<file path="src/rtl/midi_pkg.sv">
// Shared definitions for the MIDI voice scheduler.
//   - Status nibble constants for the channel messages that are decoded.
//   - Byte range limits for system-common and real-time bytes.
//   - Parser state encoding. IDLE is the reset value and means that no
//     running status is held.
package midi_pkg;

   localparam logic [3:0] NOTE_OFF = 4'h8;
   localparam logic [3:0] NOTE_ON  = 4'h9;
   localparam logic [3:0] PROG     = 4'hC;
   localparam logic [3:0] CHPRESS  = 4'hD;

   localparam logic [7:0] SYS_COMMON_MIN = 8'hF0;
   localparam logic [7:0] RT_MIN         = 8'hF8;

   localparam int AGE_W = 3;

   typedef enum logic [1:0] {
      IDLE    = 2'd0,
      WAIT_D1 = 2'd1,
      WAIT_D2 = 2'd2
   } parse_state_t;

endpackage

</file>
<file path="src/rtl/midi_voice_scheduler_if.sv">
// Byte-stream and voice-bank bundle for midi_voice_scheduler.
//   rx_byte/rx_valid/rx_err : received MIDI bytes from the UART
//   voice_gate/start/stop   : per-voice gate level and 1-cycle strobes
//   voice_note/voice_vel    : 7 bits per voice, voice i at [7i+6:7i]
//   steal/msg_drop          : 1-cycle event strobes
// master = byte source / voice-bank side, slave = the scheduler.
interface midi_voice_scheduler_if #(
   parameter int NUM_VOICES = 4
);
   logic [7:0]              rx_byte;
   logic                    rx_valid;
   logic                    rx_err;
   logic [NUM_VOICES-1:0]   voice_gate;
   logic [7*NUM_VOICES-1:0] voice_note;
   logic [7*NUM_VOICES-1:0] voice_vel;
   logic [NUM_VOICES-1:0]   voice_start;
   logic [NUM_VOICES-1:0]   voice_stop;
   logic                    steal;
   logic                    msg_drop;

   modport master (
      output rx_byte, rx_valid, rx_err,
      input  voice_gate, voice_note, voice_vel, voice_start, voice_stop,
             steal, msg_drop
   );

   modport slave (
      input  rx_byte, rx_valid, rx_err,
      output voice_gate, voice_note, voice_vel, voice_start, voice_stop,
             steal, msg_drop
   );
endinterface

</file>
<file path="src/rtl/midi_msg_parser.sv">
// MIDI byte-stream parser with running status.
// Ports:
//   clk, rst            : clock, synchronous active-high reset
//   rx_byte, rx_valid   : received byte and its strobe
//   rx_err              : framing error strobe, overrides rx_valid
//   ev_valid            : combinational, a note event completes on this byte
//   ev_on               : 1 = note-on, 0 = note-off (incl. note-on vel 0)
//   ev_note, ev_vel     : note number and velocity of the event
//   msg_drop            : registered 1-cycle pulse, partial message discarded
// The event is combinational so the voice registers can take it on the same
// edge that consumes the final data byte.
module midi_msg_parser
   import midi_pkg::*;
#(
   parameter logic [3:0] CHANNEL = 4'd0,
   parameter bit         OMNI    = 1'b0
) (
   input  logic       clk,
   input  logic       rst,
   input  logic [7:0] rx_byte,
   input  logic       rx_valid,
   input  logic       rx_err,
   output logic       ev_valid,
   output logic       ev_on,
   output logic [6:0] ev_note,
   output logic [6:0] ev_vel,
   output logic       msg_drop
);

   parse_state_t state_q, state_n;
   logic [3:0]   rs_cmd_q, rs_cmd_n;
   logic [3:0]   rs_chan_q, rs_chan_n;
   logic [6:0]   d1_q, d1_n;
   logic         drop_n;
   logic         is_note;
   logic         chan_ok;

   assign is_note = (rs_cmd_q == NOTE_OFF) || (rs_cmd_q == NOTE_ON);
   assign chan_ok = OMNI || (rs_chan_q == CHANNEL);

   always_ff @(posedge clk) begin
      if (rst) begin
         state_q   <= IDLE;
         rs_cmd_q  <= 4'd0;
         rs_chan_q <= 4'd0;
         msg_drop  <= 1'b0;
      end else begin
         state_q   <= state_n;
         rs_cmd_q  <= rs_cmd_n;
         rs_chan_q <= rs_chan_n;
         msg_drop  <= drop_n;
      end
   end

   // First data byte is only meaningful while state_q is WAIT_D2.
   always_ff @(posedge clk) begin
      d1_q <= d1_n;
   end

   always_comb begin
      state_n   = state_q;
      rs_cmd_n  = rs_cmd_q;
      rs_chan_n = rs_chan_q;
      d1_n      = d1_q;
      drop_n    = 1'b0;
      ev_valid  = 1'b0;
      ev_on     = 1'b0;
      ev_note   = d1_q;
      ev_vel    = rx_byte[6:0];

      if (rx_err) begin
         // Running status is held exactly when the parser is not IDLE.
         drop_n  = (state_q == WAIT_D2);
         state_n = (state_q == IDLE) ? IDLE : WAIT_D1;
      end else if (rx_valid) begin
         if (rx_byte >= RT_MIN) begin
            // Real-time bytes are transparent to the parser.
            state_n = state_q;
         end else if (rx_byte >= SYS_COMMON_MIN) begin
            drop_n    = (state_q == WAIT_D2);
            state_n   = IDLE;
            rs_cmd_n  = 4'd0;
            rs_chan_n = 4'd0;
         end else if (rx_byte[7]) begin
            drop_n    = (state_q == WAIT_D2);
            state_n   = WAIT_D1;
            rs_cmd_n  = rx_byte[7:4];
            rs_chan_n = rx_byte[3:0];
         end else begin
            unique case (state_q)
               WAIT_D1: begin
                  // Single-data-byte messages complete here and keep status.
                  if ((rs_cmd_q != PROG) && (rs_cmd_q != CHPRESS)) begin
                     d1_n    = rx_byte[6:0];
                     state_n = WAIT_D2;
                  end
               end
               WAIT_D2: begin
                  state_n  = WAIT_D1;
                  ev_valid = is_note && chan_ok;
                  ev_on    = (rs_cmd_q == NOTE_ON) && (rx_byte[6:0] != 7'd0);
               end
               default: state_n = IDLE;
            endcase
         end
      end
   end

endmodule

</file>
<file path="src/rtl/midi_voice_scheduler.sv">
// MIDI note parser plus sampler voice allocator.
// Ports:
//   clk, rst : clock, synchronous active-high reset
//   bus      : midi_voice_scheduler_if slave (byte stream in, voice bank out)
// Allocation for note-on: retrigger a gated voice holding the same note,
// else the lowest free voice, else steal the oldest gated voice. Ages
// saturate at NUM_VOICES-1 and only matter while a voice is gated.
module midi_voice_scheduler
   import midi_pkg::*;
#(
   parameter int         NUM_VOICES = 4,
   parameter logic [3:0] CHANNEL    = 4'd0,
   parameter bit         OMNI       = 1'b0
) (
   input  logic                   clk,
   input  logic                   rst,
   midi_voice_scheduler_if.slave  bus
);

   localparam logic [AGE_W-1:0] AGE_MAX = AGE_W'(NUM_VOICES - 1);

   function automatic logic [AGE_W-1:0] age_inc(input logic [AGE_W-1:0] a);
      if (a >= AGE_MAX) return AGE_MAX;
      return a + AGE_W'(1);
   endfunction

   logic       vld_p0;
   logic       ev_on_p0;
   logic [6:0] ev_note_p0;
   logic [6:0] ev_vel_p0;

   midi_msg_parser #(
      .CHANNEL (CHANNEL),
      .OMNI    (OMNI)
   ) u_parser (
      .clk      (clk),
      .rst      (rst),
      .rx_byte  (bus.rx_byte),
      .rx_valid (bus.rx_valid),
      .rx_err   (bus.rx_err),
      .ev_valid (vld_p0),
      .ev_on    (ev_on_p0),
      .ev_note  (ev_note_p0),
      .ev_vel   (ev_vel_p0),
      .msg_drop (bus.msg_drop)
   );

   // ---- stage p0 -> p1: allocation decision, voice state registered ----
   logic [NUM_VOICES-1:0] gate_p1, gate_n;
   logic [NUM_VOICES-1:0] start_p1, start_n;
   logic [NUM_VOICES-1:0] stop_p1, stop_n;
   logic                  steal_p1, steal_n;
   logic [6:0]            note_p1 [NUM_VOICES];
   logic [6:0]            note_n  [NUM_VOICES];
   logic [6:0]            vel_p1  [NUM_VOICES];
   logic [6:0]            vel_n   [NUM_VOICES];
   logic [AGE_W-1:0]      age_p1  [NUM_VOICES];
   logic [AGE_W-1:0]      age_n   [NUM_VOICES];

   logic hit, any_free;
   int   hit_idx, free_idx, old_idx, sel;

   // Candidate search. Descending loops leave the lowest index winning;
   // the strict '>' in the age scan keeps ties at the lowest index.
   always_comb begin
      hit      = 1'b0;
      any_free = 1'b0;
      hit_idx  = 0;
      free_idx = 0;
      old_idx  = 0;
      for (int i = NUM_VOICES - 1; i >= 0; i--) begin
         if (gate_p1[i] && (note_p1[i] == ev_note_p0)) begin
            hit     = 1'b1;
            hit_idx = i;
         end
         if (!gate_p1[i]) begin
            any_free = 1'b1;
            free_idx = i;
         end
      end
      for (int i = 1; i < NUM_VOICES; i++) begin
         if (age_p1[i] > age_p1[old_idx]) old_idx = i;
      end
   end

   always_comb begin
      gate_n  = gate_p1;
      note_n  = note_p1;
      vel_n   = vel_p1;
      age_n   = age_p1;
      start_n = '0;
      stop_n  = '0;
      steal_n = 1'b0;
      sel     = hit ? hit_idx : (any_free ? free_idx : old_idx);

      if (vld_p0 && ev_on_p0) begin
         steal_n = !hit && !any_free;
         for (int i = 0; i < NUM_VOICES; i++) begin
            if (i == sel) begin
               gate_n[i]  = 1'b1;
               note_n[i]  = ev_note_p0;
               vel_n[i]   = ev_vel_p0;
               age_n[i]   = '0;
               start_n[i] = 1'b1;
            end else if (gate_p1[i]) begin
               age_n[i] = age_inc(age_p1[i]);
            end
         end
      end else if (vld_p0) begin
         for (int i = 0; i < NUM_VOICES; i++) begin
            if (gate_p1[i] && (note_p1[i] == ev_note_p0)) begin
               gate_n[i] = 1'b0;
               stop_n[i] = 1'b1;
            end
         end
      end
   end

   always_ff @(posedge clk) begin
      if (rst) begin
         gate_p1  <= '0;
         start_p1 <= '0;
         stop_p1  <= '0;
         steal_p1 <= 1'b0;
         for (int i = 0; i < NUM_VOICES; i++) begin
            note_p1[i] <= '0;
            vel_p1[i]  <= '0;
            age_p1[i]  <= '0;
         end
      end else begin
         gate_p1  <= gate_n;
         start_p1 <= start_n;
         stop_p1  <= stop_n;
         steal_p1 <= steal_n;
         note_p1  <= note_n;
         vel_p1   <= vel_n;
         age_p1   <= age_n;
      end
   end

   logic [7*NUM_VOICES-1:0] note_pk, vel_pk;

   always_comb begin
      note_pk = '0;
      vel_pk  = '0;
      for (int i = 0; i < NUM_VOICES; i++) begin
         note_pk[7*i +: 7] = note_p1[i];
         vel_pk[7*i +: 7]  = vel_p1[i];
      end
   end

   assign bus.voice_gate  = gate_p1;
   assign bus.voice_start = start_p1;
   assign bus.voice_stop  = stop_p1;
   assign bus.steal       = steal_p1;
   assign bus.voice_note  = note_pk;
   assign bus.voice_vel   = vel_pk;

endmodule
</file>
<file path="src/flat_wrapper.sv">
// flat-port wrapper written by rule: the top's interface ports become plain ports
module midi_voice_scheduler_flat import midi_pkg::*;
#(
   parameter int         NUM_VOICES = 4,
   parameter logic [3:0] CHANNEL    = 4'd0,
   parameter bit         OMNI       = 1'b0
)
  (clk, rst, bus_rx_byte, bus_rx_valid, bus_rx_err, bus_voice_gate, bus_voice_note, bus_voice_vel, bus_voice_start, bus_voice_stop, bus_steal, bus_msg_drop);
  midi_voice_scheduler_if #(.NUM_VOICES(NUM_VOICES)) bus_i ();
  input  logic clk;
  input  logic rst;
  input wire logic [$bits(bus_i.rx_byte)-1:0] bus_rx_byte;
  input wire logic [$bits(bus_i.rx_valid)-1:0] bus_rx_valid;
  input wire logic [$bits(bus_i.rx_err)-1:0] bus_rx_err;
  output wire logic [$bits(bus_i.voice_gate)-1:0] bus_voice_gate;
  output wire logic [$bits(bus_i.voice_note)-1:0] bus_voice_note;
  output wire logic [$bits(bus_i.voice_vel)-1:0] bus_voice_vel;
  output wire logic [$bits(bus_i.voice_start)-1:0] bus_voice_start;
  output wire logic [$bits(bus_i.voice_stop)-1:0] bus_voice_stop;
  output wire logic [$bits(bus_i.steal)-1:0] bus_steal;
  output wire logic [$bits(bus_i.msg_drop)-1:0] bus_msg_drop;
  assign bus_i.rx_byte = bus_rx_byte;
  assign bus_i.rx_valid = bus_rx_valid;
  assign bus_i.rx_err = bus_rx_err;
  assign bus_voice_gate = bus_i.voice_gate;
  assign bus_voice_note = bus_i.voice_note;
  assign bus_voice_vel = bus_i.voice_vel;
  assign bus_voice_start = bus_i.voice_start;
  assign bus_voice_stop = bus_i.voice_stop;
  assign bus_steal = bus_i.steal;
  assign bus_msg_drop = bus_i.msg_drop;
  midi_voice_scheduler #(.NUM_VOICES(NUM_VOICES), .CHANNEL(CHANNEL), .OMNI(OMNI)) u_core (.clk(clk), .rst(rst), .bus(bus_i));
endmodule
</file>
<file path="config.mk">
export PLATFORM = ihp-sg13g2
export DESIGN_NAME = midi_voice_scheduler_flat
export DESIGN_NICKNAME = d
export VERILOG_FILES = /design/src/rtl/midi_pkg.sv /design/src/rtl/midi_voice_scheduler_if.sv /design/src/rtl/midi_msg_parser.sv /design/src/rtl/midi_voice_scheduler.sv /design/src/flat_wrapper.sv
export SDC_FILE = /design/constraint.sdc
export NUM_CORES = 1
export LEC_CHECK = 0
export CAP_MARGIN = 20
export CORE_MARGIN = 20
export CORE_UTILIZATION = 62
export CTS_BUF_LIST = sg13g2_buf_16
export DETAILED_ROUTE_END_ITERATION = 16
export DONT_BUFFER_PORTS = 1
export PLACE_DENSITY = 0.84
export SLEW_MARGIN = 15
export SYNTH_ARGS = -nofsm -noshare
export SYNTH_HDL_FRONTEND = slang
export SYNTH_SLANG_ARGS = --single-unit
</file>
<file path="constraint.sdc">
create_clock -name clk -period 2 [get_ports clk]
set_input_delay 0.2 -clock clk [delete_from_list [all_inputs] [get_ports clk]]
set_output_delay 0.2 -clock clk [all_outputs]
set_load 0.01 [all_outputs]
</file>
=== Word-level counts from Yosys, hierarchy flattened ===
Cells that the tools add are included.

* $add $sub $neg: 4
* $lt $le $gt $ge: 11
* Equality and inequality tests: 19
* Multiplexer cells: 105
* Bitwise operators: 8
* Reductions and logical operators: 44

{| class="wikitable"
|+ Operators by type and width
! kind !! number
|-
| 3-bit by 32-bit equality test with 1-bit output, first input constant || 2
|-
| 32-bit by 3-bit >= comparator with 1-bit output, second input constant || 2
|-
| 3-bit 2-to-1 mux || 20
|-
| 1-bit 2-to-1 mux || 58
|-
| 2-bit 2-to-1 mux || 17
|-
| 2-bit by 32-bit equality test with 1-bit output, first input constant || 1
|-
| 32-bit zero test || 1
|-
| 32-bit 2-to-1 mux || 1
|-
| 1-bit NOT with 32-bit output || 1
|-
| 2-bit NOT with 32-bit output || 1
|-
| 7-bit equality test || 4
|-
| 4-bit 2-to-1 mux || 6
|-
| 2-bit nonzero test || 11
|-
| 8-bit >= comparator, second input constant || 2
|-
| 2-bit AND reduction || 8
|-
| 3-bit AND reduction || 5
|-
| 3-bit by 1-bit adder with 3-bit output, second input constant || 4
|-
| 3-bit binary-select mux with 2-bit select || 2
|-
| 3-bit by 2-bit >= comparator with 1-bit output, second input constant || 4
|-
| 2-bit inequality test, second input constant || 5
|-
| 3-bit greater-than comparator || 3
|-
| 1-bit logical AND || 9
|-
| 4-bit equality test, second input constant || 2
|-
| 4-bit inequality test, second input constant || 2
|-
| other kinds (14) || 20
|}

* Register bits after elaboration: 99
* Input port bits: 12
* Word-level logic and storage cells: 215

=== Logic depth before layout (Yosys ltp) ===
Gate-level depths: netlist (run 1).

* Depth after elaboration: 22
* Gate-level depth with buffers: 12

=== Hierarchy ===
A second synthesis (run 1) with hierarchy kept.

* Cells, all modules: 453
* Area total of the unflattened synthesis: 8830.2 µm²

{| class="wikitable"
|+ By module, submodules not included
! module !! times used !! cells an instance !! area an instance (µm²)
|-
| midi_voice_scheduler || 1 || 364 || 7199.3
|-
| midi_msg_parser || 1 || 89 || 1630.9
|}

=== Least setup slack after synthesis (run 1) ===
OpenSTA, ideal clock, no wires.

* Kind: register -> register
* Start: register u_core.u_parser.d1_q[1] (netlist: u_core.u_parser.ev_note[1])
* End: register u_core.note_p1 (netlist bit u_core.bus.voice_note[20])
* Data arrival time: 1.571 ns
* Required time: 1.874 ns
* Setup slack: 0.303 ns
* Stages on the path, launching flop included: 12
* Cells stage by stage: dfrbpq_1 -> buf_16 -> xor2_1 -> nor4_2 -> a22oi_1 -> a221oi_1 -> o21ai_1 -> buf_4 -> nor4_2 -> buf_8 -> nand2_2 -> o21ai_1

* Cells in the longest elaborated chain, start to end: 9

{| class="wikitable"
|+ Ends and longest elaborated chain
! what !! line !! source
|-
| from (decl) || midi_msg_parser.sv:33 || <nowiki>logic [6:0] d1_q, d1_n;</nowiki>
|-
| from (signal assigned) || midi_msg_parser.sv:57 || <nowiki>d1_q <= d1_n;</nowiki>
|-
| 7-bit equality test || midi_voice_scheduler.sv:72 || <nowiki>if (gate_p1[i] && (note_p1[i] == ev_note_p0)) begin</nowiki>
|-
| 1-bit logical AND || midi_voice_scheduler.sv:72 ||
|-
| 2-bit 2-to-1 mux / 1-bit 2-to-1 mux (equally long branches) (4 in a row) || midi_voice_scheduler.sv:72 ||
|-
| 32-bit 2-to-1 mux (*) || midi_voice_scheduler.sv:94 || <nowiki>sel = hit ? hit_idx : (any_free ? free_idx : old_idx);</nowiki>
|-
| 3-bit by 32-bit equality test with 1-bit output (*) || midi_voice_scheduler.sv:99 || <nowiki>if (i == sel) begin</nowiki>
|-
| 2-bit AND reduction (no source line) (*) || -- ||
|-
| to (signal assigned) || midi_voice_scheduler.sv:135 || <nowiki>note_p1 <= note_n;</nowiki>
|-
| to (decl) || midi_voice_scheduler.sv:53 || <nowiki>logic [6:0] note_p1 [NUM_VOICES];</nowiki>
|}

Every way passes the cells marked *; elsewhere a longest branch is shown, timed or not.
A chain may end at the register's enable or synchronous reset.

=== Final worst setup path (run 1) ===
* Start: register u_core.u_parser.d1_q[1] (netlist: u_core.u_parser.ev_note[1])
* End: register u_core.note_p1 (netlist bit u_core.bus.voice_note[19])

Same word-level chain as after synthesis.

==> impl_metrics.py, run 1 <==
metrics = {
    "clock_tree": {
        "clk_latency_ns": 0.21,
        "holdBufCountCts": 0,
        "cts_tree": "built",
        "cts_buffers": 17,
        "clock_path_buffers": 2,
        "path_clk_slew_ns": 0.02,
        "root_buffer": "buf_16",
        "clkSinkCount": 95,
        "cts_htree_levels": 4,
    },
    "drt": {
        "via_per_inst": 6.205,
        "ant_nets": 0,
        "wl_per_cell_um": 28.22,
        "drc": 0,
        "wl_um": 17580,
        "drt-pass1-iter-count": 4,
        "detail_route.iter0.violations": 289,
        "vias": 3866,
    },
    "status": {
        "status": "finished, violations left",
        "violations": "fanout limit",
    },
    "synth": {
        "synth_area_per_cell_sq_um": 17.68,
        "synth-seq-cells": 95,
        "yosys.cell_count.top_type": "dfrbpq_1",
        "synth_top_area_frac": 0.5202,
        "netlist_area_sq_um": 8947,
        "synthTopCellsByCount": "dfrbpq_1, o21ai_1, inv_1, nand2_1, nand3_1",
        "synth.distinct_cells": 34,
        "synth_ff_type": "dfrbpq_1",
        "synthCells": 506,
        "synth_largest_area_cell": "dfrbpq_1",
        "synth_area_leaders": "dfrbpq_1, o21ai_1, mux2_1",
        "yosysWarningCount": 1,
        "seq_area_frac_synth": 0.5202,
    },
    "placed_design": {
        "port_buffers": 0,
        "dp_hpwl_um": 13200,
        "post-place-ws_ns": -0.01279,
        "gp_congestion": 0.5207,
    },
    "die": {
        "core_area_sq_um": 14010,
        "taps": 0,
        "num_rows": 31,
        "ios": 82,
        "initial_utilization": 0.6388,
        "dieWidth_um": 160.1,
        "fp.dieH_um": 160.1,
        "dieArea_sq_um": 25640,
    },
    "min_path": {
        "min_path_type": "input pin to flop",
        "holdPathEnd": "u_core.u_parser.rs_cmd_q[1]$_SDFFE_PP0P_",
        "worstHoldPathCells": 1,
        "min_from": "rst",
    },
    "global_route": {
        "grt-ovfl-total": 0,
        "grtUsageTotal": 0.09103,
        "grt_pass1_vias": 3620,
        "grt_max_degree": 36,
        "grt_first_pass_wirelength_um": 26240,
        "antenna_found_initial": 0,
    },
    "critical_path": {
        "arrival_ns": 2.01,
        "crit_fanout": 5,
        "rrSetupSlack_ns": 0.07,
        "endpoint_kind": "flop",
        "ff2ff_path_depth": 9,
        "reg2reg_to": "u_core.bus.voice_note[19]$_SDFFE_PP0P_",
        "worstSetupPathType": "flop to flop",
        "critPathLaunchType": "flop",
        "r2r-start": "u_core.u_parser.ev_note[1]$_DFFE_PP_",
        "crit_required_ns": 2.08,
        "startpoint": "u_core.u_parser.ev_note[1]$_DFFE_PP_",
    },
    "sta": {
        "setup_ws_ns": 0.06866,
        "finalClockSkew_ns": 0.004958,
        "fin_crit_sh": 0.9657,
        "drv_slew": 0,
        "tns_ns": 0,
        "worst_pin_slew_ns": 0.4658,
        "drv_fanout": 1,
        "min_period_ns": 1.931,
        "setup_viol": 0,
        "relSlewSlack": 0.8142,
        "finalHoldViolations": 0,
        "fmax_ghz": 0.5178,
    },
    "power_and_ir_drop": {
        "power.leakage_uw": 0.3022,
        "power.total_uw": 4725,
        "vdd_ir_drop_max_mv": 6.394,
        "p_per_area_nw_per_um2": 463.6,
    },
    "layout": {
        "fin_nets": 636,
        "area_growth_pct": 13.91,
        "final_core_util": 0.7277,
        "antennaDiodeCount": 0,
        "drive_above_1_share": 0.08186,
    },
    "run": {
        "cap_violations": 0,
    },
}
-- metal layers --
layer   routed length, um  global-route usage  vias to the layer above
Metal3               6955              0.1293                      179
Metal1                  -                   -                     1907
Metal2               9655              0.2472                     1774
Metal5                 21                   0                        -
Metal4                948            0.002294                        6
-- cell type report --
type                       count  area, sq um
clock inverter                 1        5.443
fill                         597         3814
tie                           95        689.5
sequential                    95         4661
multi-input combinational    326         3431
inverter                      41        223.2
clock buffer                  17        771.1
timing repair buffer          48        410.1
-- where the power goes --
group	total [uW]	switching (uW)	internal, uW
Combinational	255	145	110
Clock	1770	543	1230
Sequential	2700	57.6	2640
Total	4720	746	3980
-- placed cells by master (no fill, tap or decap), types with 17 or more instances in the layout --
master,netlist,final
a21oi_1,19,19
buf_1,21,36
xor2_1,19,19
dfrbpq_1,95,91
o21ai_1,47,47
nor3_1,25,25
nand2_1,40,40
a21o_1,17,17
nand3_1,27,27
mux2_1,20,20
and2_1,19,19
inv_1,41,42
buf_16,6,17
tiehi,1,95
nor2_1,24,24
-- timing repair --
item	CTS	global route
setup endpoints to repair	21	63
setup buffers	2	5
pin swaps	1	7
gates resized for setup	0	14
-- state kept, by name (all words and copies together) (netlist names) --
signal                     cells
u_core.u_parser.rs_cmd_q       4
u_core.bus.steal               1
u_core.age_p1                  8
u_core.bus.voice_stop          4
u_core.bus.voice_start         4
u_core.u_parser.state_q        2
u_core.bus.voice_gate          4
u_core.bus.voice_note         28
u_core.u_parser.msg_drop       1
u_core.u_parser.ev_note        7
u_core.u_parser.rs_chan_q      4
u_core.bus.voice_vel          28
-- through the flow --
stage / cells / instance area (sq um) / hold WS, ns
final: 623 / 10190 / 0.04454
after global routing: 623 / 10190 / 0.03181
after CTS: 618 / 10100 / 0.03650
after detailed placement: 598 / 9313 / 0.2662
after global placement: 598 / 9313 / 0.2658
after floorplan: 600 / 9629 / 0.2644
-- worst max-delay path by stage --
| stage | slack, ns | endpoint |
|---|---|---|
| 5_1_grt | -0.09 | u_core.bus.voice_note[19]$_SDFFE_PP0P_ |
| 6_report | 0.07 | u_core.bus.voice_note[19]$_SDFFE_PP0P_ |
| 3_3_place_gp | 0.06 | u_core.bus.voice_vel[20]$_SDFFE_PP0P_ |
| 4_1_cts | 0.03 | u_core.bus.voice_vel[26]$_SDFFE_PP0P_ |
| 3_5_place_dp | -0.01 | u_core.bus.voice_vel[20]$_SDFFE_PP0P_ |
| 2_1_floorplan | 0.30 | u_core.bus.voice_note[20]$_SDFFE_PP0P_ |
-- worst max-delay path: stages, from the launching register on --
cell	delay, ns
dfrbpq_1	0.24
xor2_1	0.15
nor4_2	0.23
a22oi_1	0.17
a221oi_1	0.24
o21ai_1	0.18
nor4_2	0.24
buf_1	0.21
nand2_2	0.08
o21ai_1	0.05
-- cells by family after synthesis --
logic type / synth area share
xor+xnor: 0.04543
simple gates: 0.1945
buf+inv: 0.09795
flops: 0.5202
compound gates: 0.09835
mux: 0.04279
other cells: 0.0008112
(Power assumes the default switching activity.)
==> inputs of run 2 (changes only) <==
--- a/config.mk
+++ b/config.mk
@@ -5,12 +5,15 @@
 export SDC_FILE = /design/constraint.sdc
 export NUM_CORES = 1
 export LEC_CHECK = 0
+export ABC_CLOCK_PERIOD_IN_PS = 2000
 export CAP_MARGIN = 20
 export CORE_MARGIN = 20
 export CORE_UTILIZATION = 62
 export CTS_BUF_LIST = sg13g2_buf_16
+export CTS_CLUSTER_SIZE = 7
 export DETAILED_ROUTE_END_ITERATION = 16
 export DONT_BUFFER_PORTS = 1
+export GPL_TIMING_DRIVEN = 0
 export PLACE_DENSITY = 0.84
 export SLEW_MARGIN = 15
 export SYNTH_ARGS = -nofsm -noshare
==> run 2 against run 1 <==
  * The run ends with fanout limit, setup timing unresolved
  * Critical path depth increased by 5
  * Total power increased by 8.0%
  * Via count increased by 22%
  * Final cell count increased by 10%
  * Register-to-register slack got worse by 0.27 ns
  * Hold slack improved by 0.093 ns
  * Die area unchanged
  * Design area increased by 12%
  * Combinational power increased by 140%
  * Routed wire length increased by 37%
  * Sequential share of layout area decreased by 4.9 points
  * Core utilization increased by 8.8 points
==> impl_metrics.py, run 2 (synthesis gave the netlist of run 1 again) <==
metrics = {
    "drt": {
        "wl_um": 24070,
        "detail_route.iter0.violations": 605,
        "wl_per_cell_um": 35.09,
        "via_per_inst": 6.860,
        "drc": 0,
        "vias": 4706,
        "ant_nets": 0,
        "drt-pass1-iter-count": 5,
    },
    "placed_design": {
        "dp_hpwl_um": 14110,
        "placed_cell_area_sq_um": 9810,
        "gp_congestion": 0.5156,
        "port_buffers": 0,
        "post-place-ws_ns": -0.7114,
    },
    "critical_path": {
        "worstSetupPathType": "flop to flop",
        "reg2reg_to": "u_core.bus.voice_note[13]$_SDFFE_PP0P_",
        "crit_fanout": 8,
        "arrival_ns": 2.30,
        "ff2ff_path_depth": 14,
        "rrSetupSlack_ns": -0.21,
        "r2r-start": "u_core.u_parser.ev_note[1]$_DFFE_PP_",
        "crit_end": "u_core.bus.voice_note[13]$_SDFFE_PP0P_",
        "startpoint": "u_core.u_parser.ev_note[1]$_DFFE_PP_",
        "critPathLaunchType": "flop",
        "crit_required_ns": 2.10,
        "endpoint_kind": "flop",
    },
    "clock_tree": {
        "cts_tree": "built",
        "path_clk_slew_ns": 0.03,
        "cts_htree_levels": 4,
        "holdBufCountCts": 0,
        "clk_latency_ns": 0.22,
        "cts_buffers": 17,
        "clkSinkCount": 95,
        "clock_path_buffers": 2,
        "root_buffer": "buf_16",
    },
    "die": {
        "ios": 82,
        "dieWidth_um": 160.1,
        "fp.dieH_um": 160.1,
        "taps": 0,
        "num_rows": 31,
        "core_area_sq_um": 14010,
        "dieArea_sq_um": 25640,
        "initial_utilization": 0.6388,
    },
    "layout": {
        "area_growth_pct": 27.74,
        "final_area_sq_um": 11430,
        "final_common_cell": "tiehi",
        "drive_above_1_share": 0.1399,
        "antennaDiodeCount": 0,
        "num-fill-cells": 434,
        "fin_nets": 699,
        "final_cell_mix": "tiehi, dfrbpq_1, buf_1",
    },
    "power_and_ir_drop": {
        "power_frac_seq": 0.525,
        "p_per_area_nw_per_um2": 446.5,
        "vdd_ir_drop_max_mv": 11.05,
        "comb_power_share": 0.119,
        "swShare": 0.1767,
        "power.leakage_uw": 0.2707,
        "power.switching_uw": 901.6,
        "power.share.clock": 0.356,
        "p_int_uw": 4201,
    },
    "sta": {
        "fin_crit_sh": 1.103,
        "worst_pin_slew_ns": 0.2700,
        "setup_viol": 61,
        "relSlewSlack": 0.8923,
        "drv_fanout": 1,
        "rsz0062_at_grt": "true",
        "tns_ns": -5.500,
        "finalClockSkew_ns": 0.009074,
        "drv_slew": 0,
        "min_period_ns": 2.206,
        "setup_ws_ns": -0.2062,
        "fmax_ghz": 0.4533,
        "finalHoldViolations": 0,
    },
    "global_route": {
        "grt_max_degree": 17,
        "grt-ovfl-total": 0,
        "grt_pass1_vias": 4021,
        "grtUsageTotal": 0.1045,
        "antenna_found_initial": 0,
        "grt_first_pass_wirelength_um": 29780,
    },
    "min_path": {
        "min_path_type": "input pin to flop",
    },
    "status": {
        "status": "finished, violations left",
        "violations": "fanout limit, setup timing",
    },
    "run": {
        "cap_violations": 0,
    },
}
[run 2: cell types whose count changed in the layout (fill, tap and decap cells not counted), sizes merged]
cell  before  now
buf       65  128
[run 2: routing by layer]
layer | routed length, um | GRT usage | vias to the layer above
Metal5 | 101 | 0 | -
Metal2 | 12250 | 0.2806 | 2245
Metal1 | - | - | 2038
Metal3 | 9071 | 0.1474 | 394
Metal4 | 2654 | 0.007235 | 29
[run 2: timing repair]
action	in CTS	in global routing
setup endpoints to repair	68	51
setup buffers	13	35
pin swaps	19	16
resized for setup	50	38
[run 2: through the flow]
stage	std cells	hold slack [ns]	total power (uW)	utilization
2_1_floorplan	600	0.2644	3030	-
3_3_place_gp	600	0.2783	3092	0.6875
3_5_place_dp	625	0.2826	3129	0.7005
4_1_cts	656	0.1281	4995	0.7795
5_1_grt	686	0.1425	5193	0.8160
6_report	686	0.1372	5103	0.8160
[run 2: critical path, stage by stage, from the launching register on]
cell,delay (ns)
dfrbpq_2,0.20
buf_16,0.08
buf_16,0.07
xor2_1,0.10
nor4_2,0.24
a22oi_1,0.14
a221oi_1,0.26
buf_1,0.14
buf_1,0.10
a221oi_1,0.10
buf_2,0.11
buf_2,0.11
buf_8,0.10
nor3_1,0.19
a21o_1,0.13
[run 2: worst min-delay path by stage]
stage / start / end / slack [ns] / cells after the start
after floorplan: u_core.age_p1[1]$_SDFFE_PP0P_ / u_core.age_p1[1]$_SDFFE_PP0P_ / 0.26 / 2
after global placement: u_core.age_p1[1]$_SDFFE_PP0P_ / u_core.age_p1[1]$_SDFFE_PP0P_ / 0.28 / 2
after detailed placement: u_core.age_p1[1]$_SDFFE_PP0P_ / u_core.age_p1[1]$_SDFFE_PP0P_ / 0.28 / 2
after CTS: bus_rx_err / u_core.u_parser.msg_drop$_SDFF_PP0_ / 0.13 / 2
after global routing: bus_rx_err / u_core.u_parser.msg_drop$_SDFF_PP0_ / 0.14 / 2
final: bus_rx_err / u_core.u_parser.msg_drop$_SDFF_PP0_ / 0.14 / 2
[run 2: layout make-up]
cell class                      count  area (sq um)  share of cell area
Tie cell                           95         689.5             0.06033
Clock inverter                      1         5.443           0.0004763
Buffer                             38         577.0             0.05048
Multi-Input combinational cell    326          3480              0.3045
Sequential cell                    95          4665              0.4082
Clock buffer                       17         771.1             0.06747
Inverter                           41         223.2             0.01953
Timing Repair Buffer               73          1018             0.08906
[run 2: power groups by stage]
stage,clock network (uW),logic (uW),registers (uW)
final,1820,607,2680
after global routing,1880,630,2680
after CTS,1800,529,2670
after detailed placement,0,446,2680
after global placement,0,411,2680
after floorplan,0,350,2680
